File: config.mk
export PLATFORM = asap7
export DESIGN_NAME = seq_divider
export DESIGN_NICKNAME = d
export VERILOG_FILES = /design/src/rtl/alu_pkg.sv /design/src/rtl/cla_addsub.sv /design/src/rtl/div_step.sv /design/src/rtl/seq_divider.sv
export SDC_FILE = /design/constraint.sdc
export NUM_CORES = 1
export LEC_CHECK = 0
export ABC_AREA = 1
export BUFFER_PORTS_ARGS = -buffer_cell BUFx2_ASAP7_75t_R
export CAP_MARGIN = 20
export CORE_MARGIN = 1
export CORE_UTILIZATION = 40
export CORNER = BC
export DETAILED_ROUTE_END_ITERATION = 6
export PLACE_DENSITY = 0.6
export SYNTH_ARGS = -nofsm -noshare
export SYNTH_HDL_FRONTEND = slang
export SYNTH_SLANG_ARGS = --single-unit
File: constraint.sdc
# times in ps, capacitances in fF
create_clock -name clk -period 1750 [get_ports clk]
set_input_delay 262.5 -clock clk [delete_from_list [all_inputs] [get_ports clk]]
set_output_delay 262.5 -clock clk [all_outputs]
set_load 1 [all_outputs]
File: src/rtl/alu_pkg.sv
// Shared definitions for the extended ALU path: divider state encoding,
// operand width and the divide-by-zero quotient.
package alu_pkg;

  localparam int DIV_WIDTH = 16;

  typedef enum logic [1:0] {
    DIV_IDLE = 2'd0,
    DIV_CALC = 2'd1,
    DIV_FIN  = 2'd2
  } div_state_t;

  localparam logic [DIV_WIDTH-1:0] DIV_Z_QUOT = '1;

endpackage

File: src/rtl/cla_addsub.sv
// Adder/subtractor built from generate/propagate terms. In subtract mode
// b is inverted and the carry-in is 1, so cout=1 means "no borrow".
module cla_addsub #(
  parameter int N = 17
) (
  input  logic [N-1:0] a,
  input  logic [N-1:0] b,
  input  logic         sub,
  output logic [N-1:0] sum,
  output logic         cout
);

  logic [N-1:0] bx;
  logic [N-1:0] g;
  logic [N-1:0] p;

  assign bx = b ^ {N{sub}};
  assign g  = a & bx;
  assign p  = a ^ bx;

  // Carry chain from generate/propagate; sum bit uses the carry into that bit.
  always_comb begin
    logic carry;
    sum   = '0;
    carry = sub;
    for (int i = 0; i < N; i++) begin
      sum[i] = p[i] ^ carry;
      carry  = g[i] | (p[i] & carry);
    end
    cout = carry;
  end

endmodule

File: src/rtl/div_step.sv
// One restoring-division iteration: shift {rem, q} left, trial-subtract the
// divisor magnitude, keep the difference and set the quotient bit when it
// did not borrow.
module div_step #(
  parameter int W = 16
) (
  input  logic [W-1:0] rem,
  input  logic [W-1:0] q,
  input  logic [W-1:0] dvs,
  output logic [W-1:0] rem_next,
  output logic [W-1:0] q_next
);

  logic [W:0] shifted;
  logic [W:0] trial;
  logic       no_borrow;
  logic       unused_trial_msb;

  assign shifted = {rem, q[W-1]};

  cla_addsub #(.N(W + 1)) u_sub (
    .a    (shifted),
    .b    ({1'b0, dvs}),
    .sub  (1'b1),
    .sum  (trial),
    .cout (no_borrow)
  );

  // Remainder always stays below the divisor, so the top trial bit is zero
  // whenever it is kept.
  assign unused_trial_msb = trial[W];
  assign rem_next = no_borrow ? trial[W-1:0] : shifted[W-1:0];
  assign q_next   = {q[W-2:0], no_borrow};

endmodule

File: src/rtl/seq_divider.sv
// Multi-cycle restoring divider, one quotient bit per clock, with signed
// (truncating) and unsigned modes, divide-by-zero and overflow flags.
//
// state    | meaning
// DIV_IDLE | waiting for start; results hold
// DIV_CALC | one restoring iteration per clock, WIDTH iterations
// DIV_FIN  | sign fix-up, results and flags registered, done pulsed
module seq_divider
  import alu_pkg::*;
#(
  parameter int WIDTH = DIV_WIDTH
) (
  input  logic             clk,
  input  logic             rst_n,
  input  logic             start,
  input  logic             is_signed,
  input  logic [WIDTH-1:0] dividend,
  input  logic [WIDTH-1:0] divisor,
  output logic             busy,
  output logic             done,
  output logic [WIDTH-1:0] quotient,
  output logic [WIDTH-1:0] remainder,
  output logic             div_zero,
  output logic             ovfl
);

  localparam int CNT_W = $clog2(WIDTH);
  localparam logic [WIDTH-1:0] ONE = 1;
  localparam logic [WIDTH-1:0] MIN_NEG = {1'b1, {(WIDTH-1){1'b0}}};

  div_state_t       state;
  logic [CNT_W-1:0] cnt;
  logic [WIDTH-1:0] rem_r, q_r, dvs_abs, dvd_l, dvs_l;
  logic             sgn_l;

  logic [WIDTH-1:0] rem_nx, q_nx;
  logic [WIDTH-1:0] dvd_abs_in, dvs_abs_in;
  logic [WIDTH-1:0] q_fix, rem_fix;
  logic             neg_q, neg_r;

  div_step #(.W(WIDTH)) u_step (
    .rem      (rem_r),
    .q        (q_r),
    .dvs      (dvs_abs),
    .rem_next (rem_nx),
    .q_next   (q_nx)
  );

  // Magnitudes are taken only for signed operands with the sign bit set;
  // -2^(WIDTH-1) maps onto itself, which is its correct unsigned magnitude.
  assign dvd_abs_in = (is_signed && dividend[WIDTH-1]) ? (~dividend + ONE) : dividend;
  assign dvs_abs_in = (is_signed && divisor[WIDTH-1])  ? (~divisor + ONE)  : divisor;

  assign neg_q   = sgn_l & (dvd_l[WIDTH-1] ^ dvs_l[WIDTH-1]);
  assign neg_r   = sgn_l & dvd_l[WIDTH-1];
  assign q_fix   = neg_q ? (~q_r + ONE) : q_r;
  assign rem_fix = (neg_r && rem_r != '0) ? (~rem_r + ONE) : rem_r;

  // Control FSM, iteration datapath and registered results.
  always_ff @(posedge clk or negedge rst_n) begin
    if (!rst_n) begin
      state     <= DIV_IDLE;
      cnt       <= '0;
      rem_r     <= '0;
      q_r       <= '0;
      dvs_abs   <= '0;
      dvd_l     <= '0;
      dvs_l     <= '0;
      sgn_l     <= 1'b0;
      busy      <= 1'b0;
      done      <= 1'b0;
      quotient  <= '0;
      remainder <= '0;
      div_zero  <= 1'b0;
      ovfl      <= 1'b0;
    end else begin
      case (state)
        DIV_IDLE: begin
          done <= 1'b0;
          if (start) begin
            busy     <= 1'b1;
            div_zero <= 1'b0;
            ovfl     <= 1'b0;
            sgn_l    <= is_signed;
            dvd_l    <= dividend;
            dvs_l    <= divisor;
            rem_r    <= '0;
            q_r      <= dvd_abs_in;
            dvs_abs  <= dvs_abs_in;
            cnt      <= CNT_W'(WIDTH - 1);
            state    <= (divisor == '0) ? DIV_FIN : DIV_CALC;
          end
        end
        DIV_CALC: begin
          rem_r <= rem_nx;
          q_r   <= q_nx;
          if (cnt == '0) state <= DIV_FIN;
          else           cnt   <= cnt - 1'b1;
        end
        DIV_FIN: begin
          busy  <= 1'b0;
          done  <= 1'b1;
          state <= DIV_IDLE;
          if (dvs_l == '0) begin
            quotient  <= DIV_Z_QUOT;
            remainder <= dvd_l;
            div_zero  <= 1'b1;
          end else begin
            quotient  <= q_fix;
            remainder <= rem_fix;
            ovfl      <= sgn_l && (dvd_l == MIN_NEG) && (dvs_l == '1);
          end
        end
        default: state <= DIV_IDLE;
      endcase
    end
  end

endmodule

; Word-level counts from Yosys, hierarchy flattened
; Cells that the tools add are included.
[totals]
inputBits = 36
register_bits = 123
[op_classes]
n_mux = 26
add_sub_neg = 5
n_reduce_logical = 19
eq_ne = 9
bitwise_logic = 59
[ops]
columns = operator, count
row1 = $mux 16, 9
row2 = $add 16x1->16 const B, 4
row3 = $not 16->16, 4
row4 = $pmux 16 s2, 2
row5 = $eq 16x16->1 const B, 2
row6 = $logic_not 16->1, 2
row7 = $and 1x1->1, 18
row8 = $and 17x17->17, 1
row9 = $not 16->17, 1
row10 = $or 1x1->1, 17
row11 = $xor 17x17->17, 1
row12 = $reduce_bool 16->1, 1
row13 = $xor 1x1->1, 16
row14 = $ne 2x2->1 const B, 5
row15 = $reduce_and 3->1, 3
row16 = $mux 4, 2
row17 = $pmux 1 s2, 4
row18 = $pmux 4 s2, 1
row19 = $reduce_and 2->1, 4
row20 = $mux 2, 3
row21 = $logic_and 1x1->1, 5
row22 = $logic_not 4->1, 1
row23 = $mux 1, 4
row24 = $pmux 2 s2, 1
row25 = 6 further kinds, 7

; Depth between registers and ports, before layout
; Gate-level depths: netlist of the first run.
[depth]
ltp_word = 37
ltp_mapped = 35

; Modules after synthesis
; From an unflattened synthesis of the first run, not the netlist that was laid out.
[hier_totals]
hier_cells = 1026
area_unflattened_um2 = 132.109
[modules_own_cells]
columns = module, n_inst, seq_area_each_um2, cells_each, area_each_um2
row1 = seq_divider, 1, 46.248, 886, 116.421
row2 = cla_addsub, 1, 0.000, 70, 8.209
row3 = div_step, 1, 0.000, 70, 7.480

; Worst setup path before layout of the first run
; No wires, ideal clock.
[synth_path]
path_kind = reg2reg
from = reg dvs_abs[0]
to = reg rem_r[8]
setup_slack_ps = 1155.9
arrival_ps = 579.1
stages_incl_launch_ff = 36
required_ps = 1735.0
cell_sequence = DFFASRHQNx1 > INVx1 > NAND2x1 > FAx1 > INVx1 > FAx1 > INVx1 > FAx1 > INVx1 > FAx1 > INVx1 > FAx1 > INVx1 > FAx1 > INVx1 > FAx1 > INVx1 > FAx1 > INVx1 > FAx1 > INVx1 > FAx1 > INVx1 > FAx1 > INVx1 > FAx1 > INVx1 > FAx1 > INVx1 > FAx1 > OR2x2 > AND2x2 > INVx2 > BUFx3 > NAND2x1 > AO32x1
[synth_between]
elab_chain_len = 37
word_cells_on_any_way = 39
classes_between = mux: 2 / bitwise: 37
[synth_rtl]
columns = item, line
row1 = from (decl), seq_divider.sv:33  ; logic [WIDTH-1:0] rem_r, q_r, dvs_abs, dvd_l, dvs_l;
row2 = from (signal assigned), seq_divider.sv:89  ; dvs_abs <= dvs_abs_in;
row3 = $not 16->17 (no source line) (*), -
row4 = $and 17x17->17 or $xor 17x17->17 (tied branches), "cla_addsub.sv:18, cla_addsub.sv:19"
row5 = $or 1x1->1 (*), cla_addsub.sv:28  ; carry = g[i] | (p[i] & carry);
row6 = $and 1x1->1 (*), cla_addsub.sv:28
row7 = $or 1x1->1 (*), cla_addsub.sv:28
row8 = $and 1x1->1 (*), cla_addsub.sv:28
row9 = $or 1x1->1 (*), cla_addsub.sv:28
row10 = $and 1x1->1 (*), cla_addsub.sv:28
row11 = [21 not listed], -
row12 = $and 1x1->1, cla_addsub.sv:28
row13 = $or 1x1->1, cla_addsub.sv:28
row14 = $and 1x1->1, cla_addsub.sv:28
row15 = $or 1x1->1, cla_addsub.sv:28
row16 = $and 1x1->1, cla_addsub.sv:28
row17 = $or 1x1->1, cla_addsub.sv:28
row18 = $mux 16 (*), div_step.sv:32  ; assign rem_next = no_borrow ? trial[W-1:0] : shifted[W-1:0];
row19 = $pmux 16 s2 (*), seq_divider.sv:77  ; case (state)
row20 = to (signal assigned), seq_divider.sv:95  ; rem_r <= rem_nx;
row21 = to (decl), seq_divider.sv:33
; Every way passes the cells marked *; elsewhere a longest branch is shown, timed or not.
; A chain may end at the register's enable or synchronous reset.

; Worst setup path after layout of the first run
[layout_path]
from = reg rem_r[0]
to = reg rem_r[6]
[layout_between]
elab_chain_len = 35
word_cells_on_any_way = 37
classes_between = mux: 2 / bitwise: 35
[layout_rtl]
columns = item, line
row1 = $xor 17x17->17, cla_addsub.sv:19  ; assign p = a ^ bx;
row2 = $and 1x1->1, cla_addsub.sv:28
row3 = $or 1x1->1 (*), cla_addsub.sv:28
row4 = $and 1x1->1 (*), cla_addsub.sv:28
row5 = $or 1x1->1 (*), cla_addsub.sv:28
row6 = $and 1x1->1 (*), cla_addsub.sv:28
row7 = $or 1x1->1 (*), cla_addsub.sv:28
row8 = $and 1x1->1 (*), cla_addsub.sv:28
row9 = [19 not listed], -
row10 = $and 1x1->1, cla_addsub.sv:28
row11 = $or 1x1->1, cla_addsub.sv:28
row12 = $and 1x1->1, cla_addsub.sv:28
row13 = $or 1x1->1, cla_addsub.sv:28
row14 = $and 1x1->1, cla_addsub.sv:28
row15 = $or 1x1->1, cla_addsub.sv:28
row16 = $mux 16 (*), div_step.sv:32
row17 = $pmux 16 s2 (*), seq_divider.sv:77
; Marks and branches as above.

==> implementation parameters, run 1 <==
Parameter                              Value

Setup path
  Cell family with most CP delay    adder cells
  Arrival time of data at the critical path endpoint    708 ps
  Path length in cells of the critical path    33
  Maximum fanout along the worst path    18
  Depth of the worst register-to-register path    33
  Kind of end point of the critical path    flop
  Crit path largest cell delay    61 ps
  Type of the worst setup path    flop to flop
  Startpoint kind of the worst setup timing path    flop
  Crit-path slowest cell    DFFASRHQNx1
  Combined buffer and inverter count along the critical path    15
  Required time of the critical path    roughly 1800 ps

Placed design
  Last weighted congestion value of the routability-driven placer    0.5425
  Number of port buffers    a little over 70
  Dpl hpwl    1793 um
  Post-placement setup slack    1089 ps

GRT
  Global route total overflow    0
  Pin count of the biggest net entering global routing    66
  GRT Util Overall    0.08483
  Global-route wire length before repair    3821 um
  Via count of the first global-routing pass    7,120

Synth
  Flops & latches, synth    122
  Cell type contributing the most total cell area after synthesis    DFFASRHQNx1
  Mapped Avg Cell Area    roughly 0.13 um2
  Number of warning messages in the yosys log    1
  Count of cell types in the netlist    36
  Share of synthesized cell area in full adder, half adder and majority cells    0.02517
  Ys async rst share    1.000
  Cell area after synthesis    approximately 110 um2
  Post-synthesis simple-gate area fraction    0.2003
  Top cell type's share of synthesized area    0.4073
  Synth cell count leaders    INVx1, DFFASRHQNx1, AO21x1
  Post-synthesis compound-gate area fraction    0.2234
  Mapped Cells    848
  Fraction of the yosys area taken by sequential cells    0.4073
  Flip-flop cell with the highest count after synthesis    DFFASRHQNx1
  Synth top area cells    DFFASRHQNx1, AO21x1, INVx1
  Largest family of logic cells by synthesized area    compound AO/OA/AOI/OAI gates
  Most common cell in the synthesized netlist    INVx1
  XOR/XNOR share of the synthesized area    0.05085

Clock tree
  Clock sink count    122
  CTS Buffer Depth    2
  Number of levels in the clock H-tree    4
  Number of hold buffers added after cts    0
  Clock buffer count from CTS    17
  Clock tree from TritonCTS    done
  Clk Tree Root Cell    BUFx4
  CTS resizes    0
  Setup repair bufs after CTS    0
  Clock slew seen by the registers of the worst setup and hold paths    12 ps
  Clock insertion delay at the later pin of the skew report    63 ps

Hold path
  Cell depth of the worst hold path    1
  Type of the tightest min-delay check    flop to flop

STA
  Total negative setup slack    0 ps
  Worst slew pin tran    181.2 ps
  Count of final setup violators    0
  Final max-slew violation count    0
  Maximum frequency from static timing analysis    1512 MHz
  Post-layout minimum cycle time    661.5 ps
  Hold Violations, Final    0
  Setup repair after global routing missed its margin    false
  Post-layout worst setup margin    between 1000 and 1500 ps
  Crit share post-route    0.3780
  Largest clock skew in the final design    4.441 ps
  Slew margin rel.    0.4337

Die
  Row Count    62
  Placeable Area    281.1 um2
  Floorplan die width    approximately 19 um
  Die height    18.85 um
  Total Die Area    355.2 um2
  Starting Density    0.4039
  I/O pin count    72

Pwr
  P_leak    62.35 nW
  Power after layout    about 0.74 mW
  Power per cell area    roughly 5700 nW/um2
  Peak supply drop    ~1.4 mV

Route
  Total Wirelength    2448 um
  Antenna-violating nets left    0
  Wire per inst    between 2 and 2.5 um
  Vias per inst    roughly 6.8
  Via total after detailed routing    between 7k and 8k
  # DRC    0
  DR pass1 iterations    4
  DRC violation total after the first TritonRoute iteration    217

Status
  Run status    finished, final reports clean

Job
  Number of violations of the max-capacitance limit    0

Layout
  Ratio of cells with drive above 1 in the final layout    0.1938
  FF/Latch Area    46.25 um2
  Multi-input gate area    56.76 um2
  Net count, final    1,074
  Number of inserted filler cells in the final layout    1,558
  Antenna cells    0
  Area growth from synthesis to layout    14.43%
  Utilization after layout    0.4622
power by group:
part | internal [mW] | leakage, nW | switching [mW]
registers | 0.178 | 14.0 | 0.0569
logic | 0.176 | 43.6 | 0.211
clock network | 0.0706 | 4.73 | 0.0501
total | 0.425 | 62.3 | 0.318
metal layers:
layer	wire (um)	track usage
M7	0	0
M6	0	0
M5	54	0.02052
M4	167	0.01951
M3	1161	0.1624
M2	1065	0.2136
state kept, by name, indices dropped and copies added, names as in the netlist:
signal / cells
dvd_l: 16
dvs_abs: 16
q_r: 16
quotient: 16
rem_r: 16
remainder: 16
dvs_l: 15
cnt: 4
state: 2
busy: 1
div_zero: 1
done: 1
ovfl: 1
sgn_l: 1
worst register-to-register path: cells and delay by family (launching register included):
kind	cells	stage delay (ps)
flip-flops	1	61
buffers and inverters	15	233
adder cells (fa/ha/maj)	14	247
AO/OA/AOI/OAI	1	20
AND/OR/NAND/NOR	3	85
final cells by class:
cell class / instances / area share
Inverter: 166 / 0.05644
Sequential cell: 122 / 0.3559
Tie cell: 122 / 0.04107
Tap cell: 124 / 0.02783
Clock inverter: 11 / 0.007742
Timing Repair Buffer: 74 / 0.04197
Clock buffer: 21 / 0.03220
Multi-Input combinational cell: 521 / 0.4368
cells by family (layout without fill, tap and decap cells):
group                      after synthesis  after routing
other                                    1            122
DFF                                    122            122
AOI/OAI and AO/OA                      235            235
xor gates and xnor gates                36             36
and+or+nand+nor                        236            236
adders and majority gates               14             14
buffers and inverters                  204            272
stage by stage:
stage / area (um2) / std cells / hold slack, ps
after floorplan: 118.8 / 969 / 36.13
after global placement: 124.7 / 1129 / 37.55
after detailed placement: 124.7 / 1129 / 37.53
after CTS: 129.9 / 1161 / 38.33
after global routing: 129.9 / 1161 / 39.55
final: 129.9 / 1161 / 38.93
path summary, 6_finish.rpt:
path	startpoint	to	slack, ps
setup reg to reg	rem_r[0]	rem_r[6]	1089
hold / removal	quotient[5]	quotient[5]	39
hold reg to reg	quotient[5]	quotient[5]	39
max in group asynchronous	rst_n	dvs_l[11]	1409
setup / recovery	rem_r[0]	rem_r[6]	1089
min in group asynchronous	rst_n	done	222
layout by cell type (no fill, tap or decap), types with 6 or more instances in the layout:
cell type and n:
AOI22x1 22, AND2x2 26, NAND2x1 76, BUFx2 70, FAx1 14, AO32x1 17, INVx4 6, OA21x2 12
INVx1 161, BUFx10 16, AND4x1 8, NOR2x1 69, OAI21x1 52, AOI21x1 26, XOR2x2 31, OR4x1 7
TIEHIx1 122, DFFASRHQNx1 122, AND3x1 22, AO21x1 95
Power figures use the tool's default switching activity.
==> run 2, diff against run 1 <==
==> constraint.sdc (replaced) <==
# times in ps, capacitances in fF
create_clock -name clk -period 680 [get_ports clk]
set_input_delay 102 -clock clk [delete_from_list [all_inputs] [get_ports clk]]
set_output_delay 102 -clock clk [all_outputs]
set_load 1 [all_outputs]
==> run 2 against run 1 <==
  * Final cell count is the same
  * Clock skew grew 0.19 ps
  * Die area is the same
  * Sequential power grew to 2.6 times the previous value
  * Worst hold slack lost 0.90 ps
  * Sequential cell count is the same
  * Largest cell class unchanged
==> implementation parameters, run 2 (synthesis gave the netlist of run 1 again) <==
Parameter                              Value

Die
  Floorplan die width    18.85 um (unchanged)
  Placeable Area    281.1 um2 (unchanged)
  Total Die Area    355.2 um2 (unchanged)
  I/O pin count    72 (unchanged)
  Starting Density    0.4039 (unchanged)
  Die height    18.85 um (unchanged)
  Row Count    62 (unchanged)

GRT
  GRT Util Overall    0.08525 (+0.0004170)
  Global route total overflow    0 (unchanged)
  Pin count of the biggest net entering global routing    63 (-4.5%)
  Global-route wire length before repair    3829 um (+0.21%)
  Via count of the first global-routing pass    7,146 (+0.37%)

Hold path
  Worst Hold Path EP    cnt[2]
  Cell depth of the worst hold path    1 (unchanged)
  Min-Delay Startpoint    cnt[2]
  Type of the tightest min-delay check    flop to flop

Layout
  Area growth from synthesis to layout    14.55%
  Commonest cells after routing, fill and taps aside    INVx1, DFFASRHQNx1, TIEHIx1, AO21x1, NAND2x1
  Most common cell after layout, fill and taps aside    INVx1
  Utilization after layout    0.4627 (+0.0004660)
  Number of inserted filler cells in the final layout    1,562 (+0.26%)
  Ratio of cells with drive above 1 in the final layout    0.1938 (unchanged)
  Antenna cells    0 (unchanged)
  Net count, final    1,075 (+0.093%)
  Number of standard cells in the final layout excluding fillers    1,161 (unchanged)

Clock tree
  Clock insertion delay at the later pin of the skew report    63 ps (about the same)
  Clock buffer count from CTS    17 (unchanged)
  Number of levels in the clock H-tree    4 (unchanged)
  Clock tree from TritonCTS    done
  Clk Tree Root Cell    BUFx4
  CTS Buffer Depth    2 (unchanged)
  CTS resizes    0 (unchanged)
  Clock slew seen by the registers of the worst setup and hold paths    11 ps (about the same)
  Setup repair bufs after CTS    0 (unchanged)
  Number of hold buffers added after cts    0 (unchanged)
  Clock sink count    122 (unchanged)

Setup path
  Crit path largest cell delay    62 ps (about the same)
  Crit-path slowest cell    DFFASRHQNx1
  Timing startpoint of the critical path    rem_r[0]
  Maximum fanout along the worst path    15 (-3)
  Depth of the worst register-to-register path    33 (unchanged)
  Startpoint kind of the worst setup timing path    flop
  Arrival time of data at the critical path endpoint    660 ps (-48 ps)
  Reg-to-reg critical path startpoint    rem_r[0]
  Required time of the critical path    726 ps (-1070 ps)
  Reg-to-reg endpoint    rem_r[5]
  Kind of end point of the critical path    flop
  Reg-to-reg slack, setup    66 ps (-1023 ps)
  Type of the worst setup path    flop to flop

STA
  Crit share post-route    0.9030 (+0.5250)
  Worst slew pin tran    201.1 ps (+19.84 ps)
  Maximum frequency from static timing analysis    1629 MHz (+7.7%)
  Setup repair after global routing missed its margin    false
  Hold Violations, Final    0 (unchanged)
  Count of final setup violators    0 (unchanged)
  Total negative setup slack    0 ps (unchanged)
  Largest clock skew in the final design    4.634 ps (+0.1935 ps)
  Final max-slew violation count    0 (unchanged)
  Post-layout minimum cycle time    614.0 ps (-47.47 ps)
  Slew margin rel.    0.3717 (-0.06200)

Pwr
  Sw Pwr    0.8120 mW (+160%)
  Power after layout    1.919 mW (+160%)
  Seq pwr share    0.315 (about the same)
  P_leak    62.50 nW (+0.24%)
  Peak supply drop    4.100 mV (+190%)
  Internal Dissipation    1.107 mW (+160%)
  Fraction of power spent switching nets    0.4232 (-0.004954)
  Power per cell area    14,750 nW/um2 (+160%)
  Share of power burned in the clock network    0.164 (+0.002)
  Combinational group share of total power    0.521 (about the same)

Placed design
  Number of placed cells counting well taps    1,130 (+0.089%)
  Last weighted congestion value of the routability-driven placer    0.5435 (+0.18%)
  Number of port buffers    71 (unchanged)
  Dpl hpwl    1800 um (+0.36%)

Route
  Vias per inst    6.794 (-0.40%)
  Wire per inst    2.115 um (+0.29%)
  # DRC    0 (unchanged)
  DR pass1 iterations    4 (unchanged)
  Via total after detailed routing    7,888 (-0.40%)
  Antenna-violating nets left    0 (unchanged)
  Total Wirelength    2455 um (+0.29%)
  DRC violation total after the first TritonRoute iteration    136 (-37%)

Job
  Number of violations of the max-capacitance limit    0 (unchanged)

Status
  Run status    finished, final reports clean
==> run 2: final cells by class <==
cell class | instances | area, um2 | share of cell area
multi-input combinational | 521 | 56.76 | 0.4364
sequential | 122 | 46.25 | 0.3556
inverter | 166 | 7.334 | 0.05638
timing repair buffer | 75 | 5.540 | 0.04260
tie | 122 | 5.336 | 0.04103
clock buffer | 23 | 4.549 | 0.03497
tap | 124 | 3.616 | 0.02780
clock inverter | 8 | 0.6853 | 0.005268
==> run 2: how the worst max path moves through the flow <==
stage,to,slack (ps),cells after the start
floorplan,rem_r[8],86,35
global placement,rem_r[0],68,33
detailed placement,rem_r[0],64,33
CTS,rem_r[0],61,33
global route,rem_r[5],27,33
finish,rem_r[5],66,33
==> run 2: metal layers <==
layer	wire, um	global-route usage	up-vias
M1	-	-	2937
M5	52	0.01824	0
M4	197	0.02049	52
M3	1170	0.1641	407
M7	0	0	-
M6	0	0	0
M2	1033	0.2150	4492
==> run 2: worst max-delay path, delay by kind of cell, from the launching register on <==
kind | cells | cell delay, ps
fa+ha+maj | 14 | 245
buf+inv | 15 | 207
flops | 1 | 62
simple gates | 3 | 57
compound gates | 1 | 19
==> run 2: per-stage QoR <==
step | hold WS, ps | setup slack [ps] | cell area, um2
after floorplan | 36.13 | 85.91 | 118.8
after global placement | 37.52 | 67.98 | 124.8
after detailed placement | 38.27 | 63.78 | 124.8
after CTS | 38.48 | 61.19 | 130.1
after global routing | 38.99 | 27.38 | 130.1
final | 38.03 | 65.98 | 130.1
==> run 2: power groups by stage <==
stage	registers, mW	clock network [mW]	logic, mW
after floorplan	0.571	0	0.905
after global placement	0.610	0	0.994
after detailed placement	0.610	0	1.00
after CTS	0.605	0.318	1.00
after global routing	0.615	0.326	1.05
final	0.605	0.314	0.999
==> run 3, diff against run 2 <==
--- a/config.mk
+++ b/config.mk
@@ -8,11 +8,13 @@
 export ABC_AREA = 1
 export BUFFER_PORTS_ARGS = -buffer_cell BUFx2_ASAP7_75t_R
 export CAP_MARGIN = 20
+export CELL_PAD_IN_SITES_DETAIL_PLACEMENT = 0
+export CELL_PAD_IN_SITES_GLOBAL_PLACEMENT = 1
 export CORE_MARGIN = 1
 export CORE_UTILIZATION = 40
 export CORNER = BC
 export DETAILED_ROUTE_END_ITERATION = 6
-export PLACE_DENSITY = 0.6
+export PLACE_DENSITY = 0.71
 export SYNTH_ARGS = -nofsm -noshare
 export SYNTH_HDL_FRONTEND = slang
 export SYNTH_SLANG_ARGS = --single-unit
==> run 3 against run 2 <==
  * Highest routed layer unchanged
  * Via count up 0.43%
  * Global-route usage is essentially flat
  * Final cell count about the same
  * Critical path type unchanged
  * Fmax about the same
  * Non-clock buffer count is the same
==> implementation parameters, run 3 (synthesis gave the netlist of run 1 again) <==
Parameter                              Value

Status
  Run status    finished, final reports clean

Die
  Total Die Area    355.2 um2 (unchanged)
  Row Count    62 (unchanged)
  Die height    18.85 um (unchanged)
  Floorplan die width    18.85 um (unchanged)
  I/O pin count    72 (unchanged)
  Placeable Area    281.1 um2 (unchanged)
  Starting Density    0.4039 (unchanged)

Clock tree
  Clock sink count    122 (unchanged)
  CTS resizes    0 (unchanged)
  Number of levels in the clock H-tree    4 (unchanged)
  Number of hold buffers added after cts    0 (unchanged)
  Clock tree from TritonCTS    done
  Clock buffer count from CTS    17 (unchanged)
  Setup repair bufs after CTS    0 (unchanged)
  Clock insertion delay at the later pin of the skew report    62 ps (about the same)
  Clk Tree Root Cell    BUFx4
  CTS Buffer Depth    2 (unchanged)
  Clock slew seen by the registers of the worst setup and hold paths    12 ps (about the same)

Layout
  Antenna cells    0 (unchanged)
  Most common cell after layout, fill and taps aside    INVx1
  Net count, final    1,075 (unchanged)
  Ratio of cells with drive above 1 in the final layout    0.1931 (-0.0007782)
  Area growth from synthesis to layout    14.52% (about the same)
  Commonest cells after routing, fill and taps aside    INVx1, DFFASRHQNx1, TIEHIx1, AO21x1, NAND2x1
  Final Cell Area    130.0 um2 (about the same)
  Utilization after layout    0.4626 (about the same)

STA
  Post-layout minimum cycle time    614.0 ps (-0.01110 ps)
  Count of final setup violators    0 (unchanged)
  Final max-slew violation count    0 (unchanged)
  Largest clock skew in the final design    4.836 ps (+0.2022 ps)
  Setup repair after global routing missed its margin    false
  Maximum frequency from static timing analysis    1629 MHz (about the same)
  Hold Violations, Final    0 (unchanged)
  Worst hold margin    37.78 ps (-0.2480 ps)
  Worst slew pin tran    182.1 ps (-18.96 ps)
  Crit share post-route    0.9030 (about the same)
  Slew margin rel.    0.4309 (+0.05925)
  Total negative setup slack    0 ps (unchanged)

GRT
  GR M4 Demand/Resource    0.02092 (+0.0004359)
  Global-route wire length before repair    3866 um (+0.97%)
  M2 track utilization from global routing    0.2204 (+0.005407)
  Via count of the first global-routing pass    7,198 (+0.73%)
  Most utilized layer in the global route result    M2
  GRT Util Overall    0.08563 (+0.0003796)
  M3 Resource Use GR    0.1602 (-0.003863)
  Pin count of the biggest net entering global routing    66 (+4.8%)
  Global route total overflow    0 (unchanged)

Placed design
  Placed Instance Area    124.8 um2 (unchanged)
  Last weighted congestion value of the routability-driven placer    0.5424 (-0.20%)
  Number of port buffers    71 (unchanged)
  Dpl hpwl    1799 um (about the same)

Setup path
  Timing startpoint of the critical path    rem_r[0]
  Crit path largest cell delay    61 ps (about the same)
  Arrival time of data at the critical path endpoint    659 ps (about the same)
  Crit-path slowest cell    DFFASRHQNx1
  Startpoint kind of the worst setup timing path    flop
  Reg-to-reg critical path startpoint    rem_r[0]
  Kind of end point of the critical path    flop
  Required time of the critical path    725 ps (about the same)
  Maximum fanout along the worst path    17 (+2)
  Type of the worst setup path    flop to flop

Route
  # DRC    0 (unchanged)
  Vias per inst    6.829 (+0.52%)
  Via total after detailed routing    7,922 (+0.43%)
  Antenna-violating nets left    0 (unchanged)
  DRC violation total after the first TritonRoute iteration    166 (+22%)
  Wire per inst    2.107 um (-0.36%)
  Total Wirelength    2444 um (-0.45%)
  DR pass1 iterations    4 (unchanged)

Pwr
  P_leak    62.48 nW (about the same)
  Power per cell area    14,730 nW/um2 (-0.13%)
  Power after layout    1.916 mW (-0.15%)
  Peak supply drop    3.688 mV (-10%)

Hold path
  Type of the tightest min-delay check    flop to flop
  Min-Delay Startpoint    cnt[2]

Job
  Number of violations of the max-capacitance limit    0 (unchanged)
==> run 3: changes by cell type in the layout (fill, tap and decap cells not counted), sizes merged <==
cell	previous run	this run
BUF	98	101
INV	174	170
==> run 3: worst max-delay path, delay by kind of cell (launching register included) <==
family | cells | cell delay (ps)
compound gates | 2 | 34
fa+ha+maj | 14 | 245
buf+inv | 15 | 214
flops | 1 | 61
simple gates | 2 | 40
==> run 3: routing by layer <==
layer | part of all wire | wire (um)
M3 | 0.47 | 1137
M4 | 0.079 | 193
M2 | 0.44 | 1065
M5 | 0.019 | 47
M7 | 0 | 0
M6 | 0 | 0
==> run 3: stage by stage <==
| stage | cells | worst slack, ps |
|---|---|---|
| 2_1_floorplan | 969 | 85.91 |
| 3_3_place_gp | 1130 | 67.07 |
| 3_5_place_dp | 1130 | 64.64 |
| 4_1_cts | 1160 | 60.82 |
| 5_1_grt | 1160 | 32.20 |
| 6_report | 1160 | 65.99 |
==> run 3: where the power goes <==
part | total (mW) | switching [mW] | leakage [nW] | internal [mW]
sequential | 0.605 | 0.146 | 14.0 | 0.458
clock | 0.313 | 0.113 | 4.80 | 0.200
combinational | 0.999 | 0.543 | 43.6 | 0.455
total | 1.92 | 0.802 | 62.5 | 1.11
==> run 3: final cells by class <==
| cell class | count | area, um2 |
|---|---|---|
| Fill cell | 1557 | 151.1 |
| Inverter | 166 | 7.334 |
| Sequential cell | 122 | 46.25 |
| Timing Repair Buffer | 75 | 5.540 |
| Clock buffer | 26 | 4.870 |
| Clock inverter | 4 | 0.3353 |
| Tap cell | 124 | 3.616 |
| Multi-Input combinational cell | 521 | 56.76 |
| Tie cell | 122 | 5.336 |
==> run 3: worst paths after layout <==
kind / endpoint / slack (ps) / depth (start not counted)
worst max-delay path: rem_r[15] / 66 / 33
worst min-delay path: cnt[2] / 38 / 1
worst max register to register: rem_r[15] / 66 / 33
worst min register to register: cnt[2] / 38 / 1
max in group asynchronous: dvs_l[4] / 499 / 2
min in group asynchronous: quotient[7] / 66 / 1
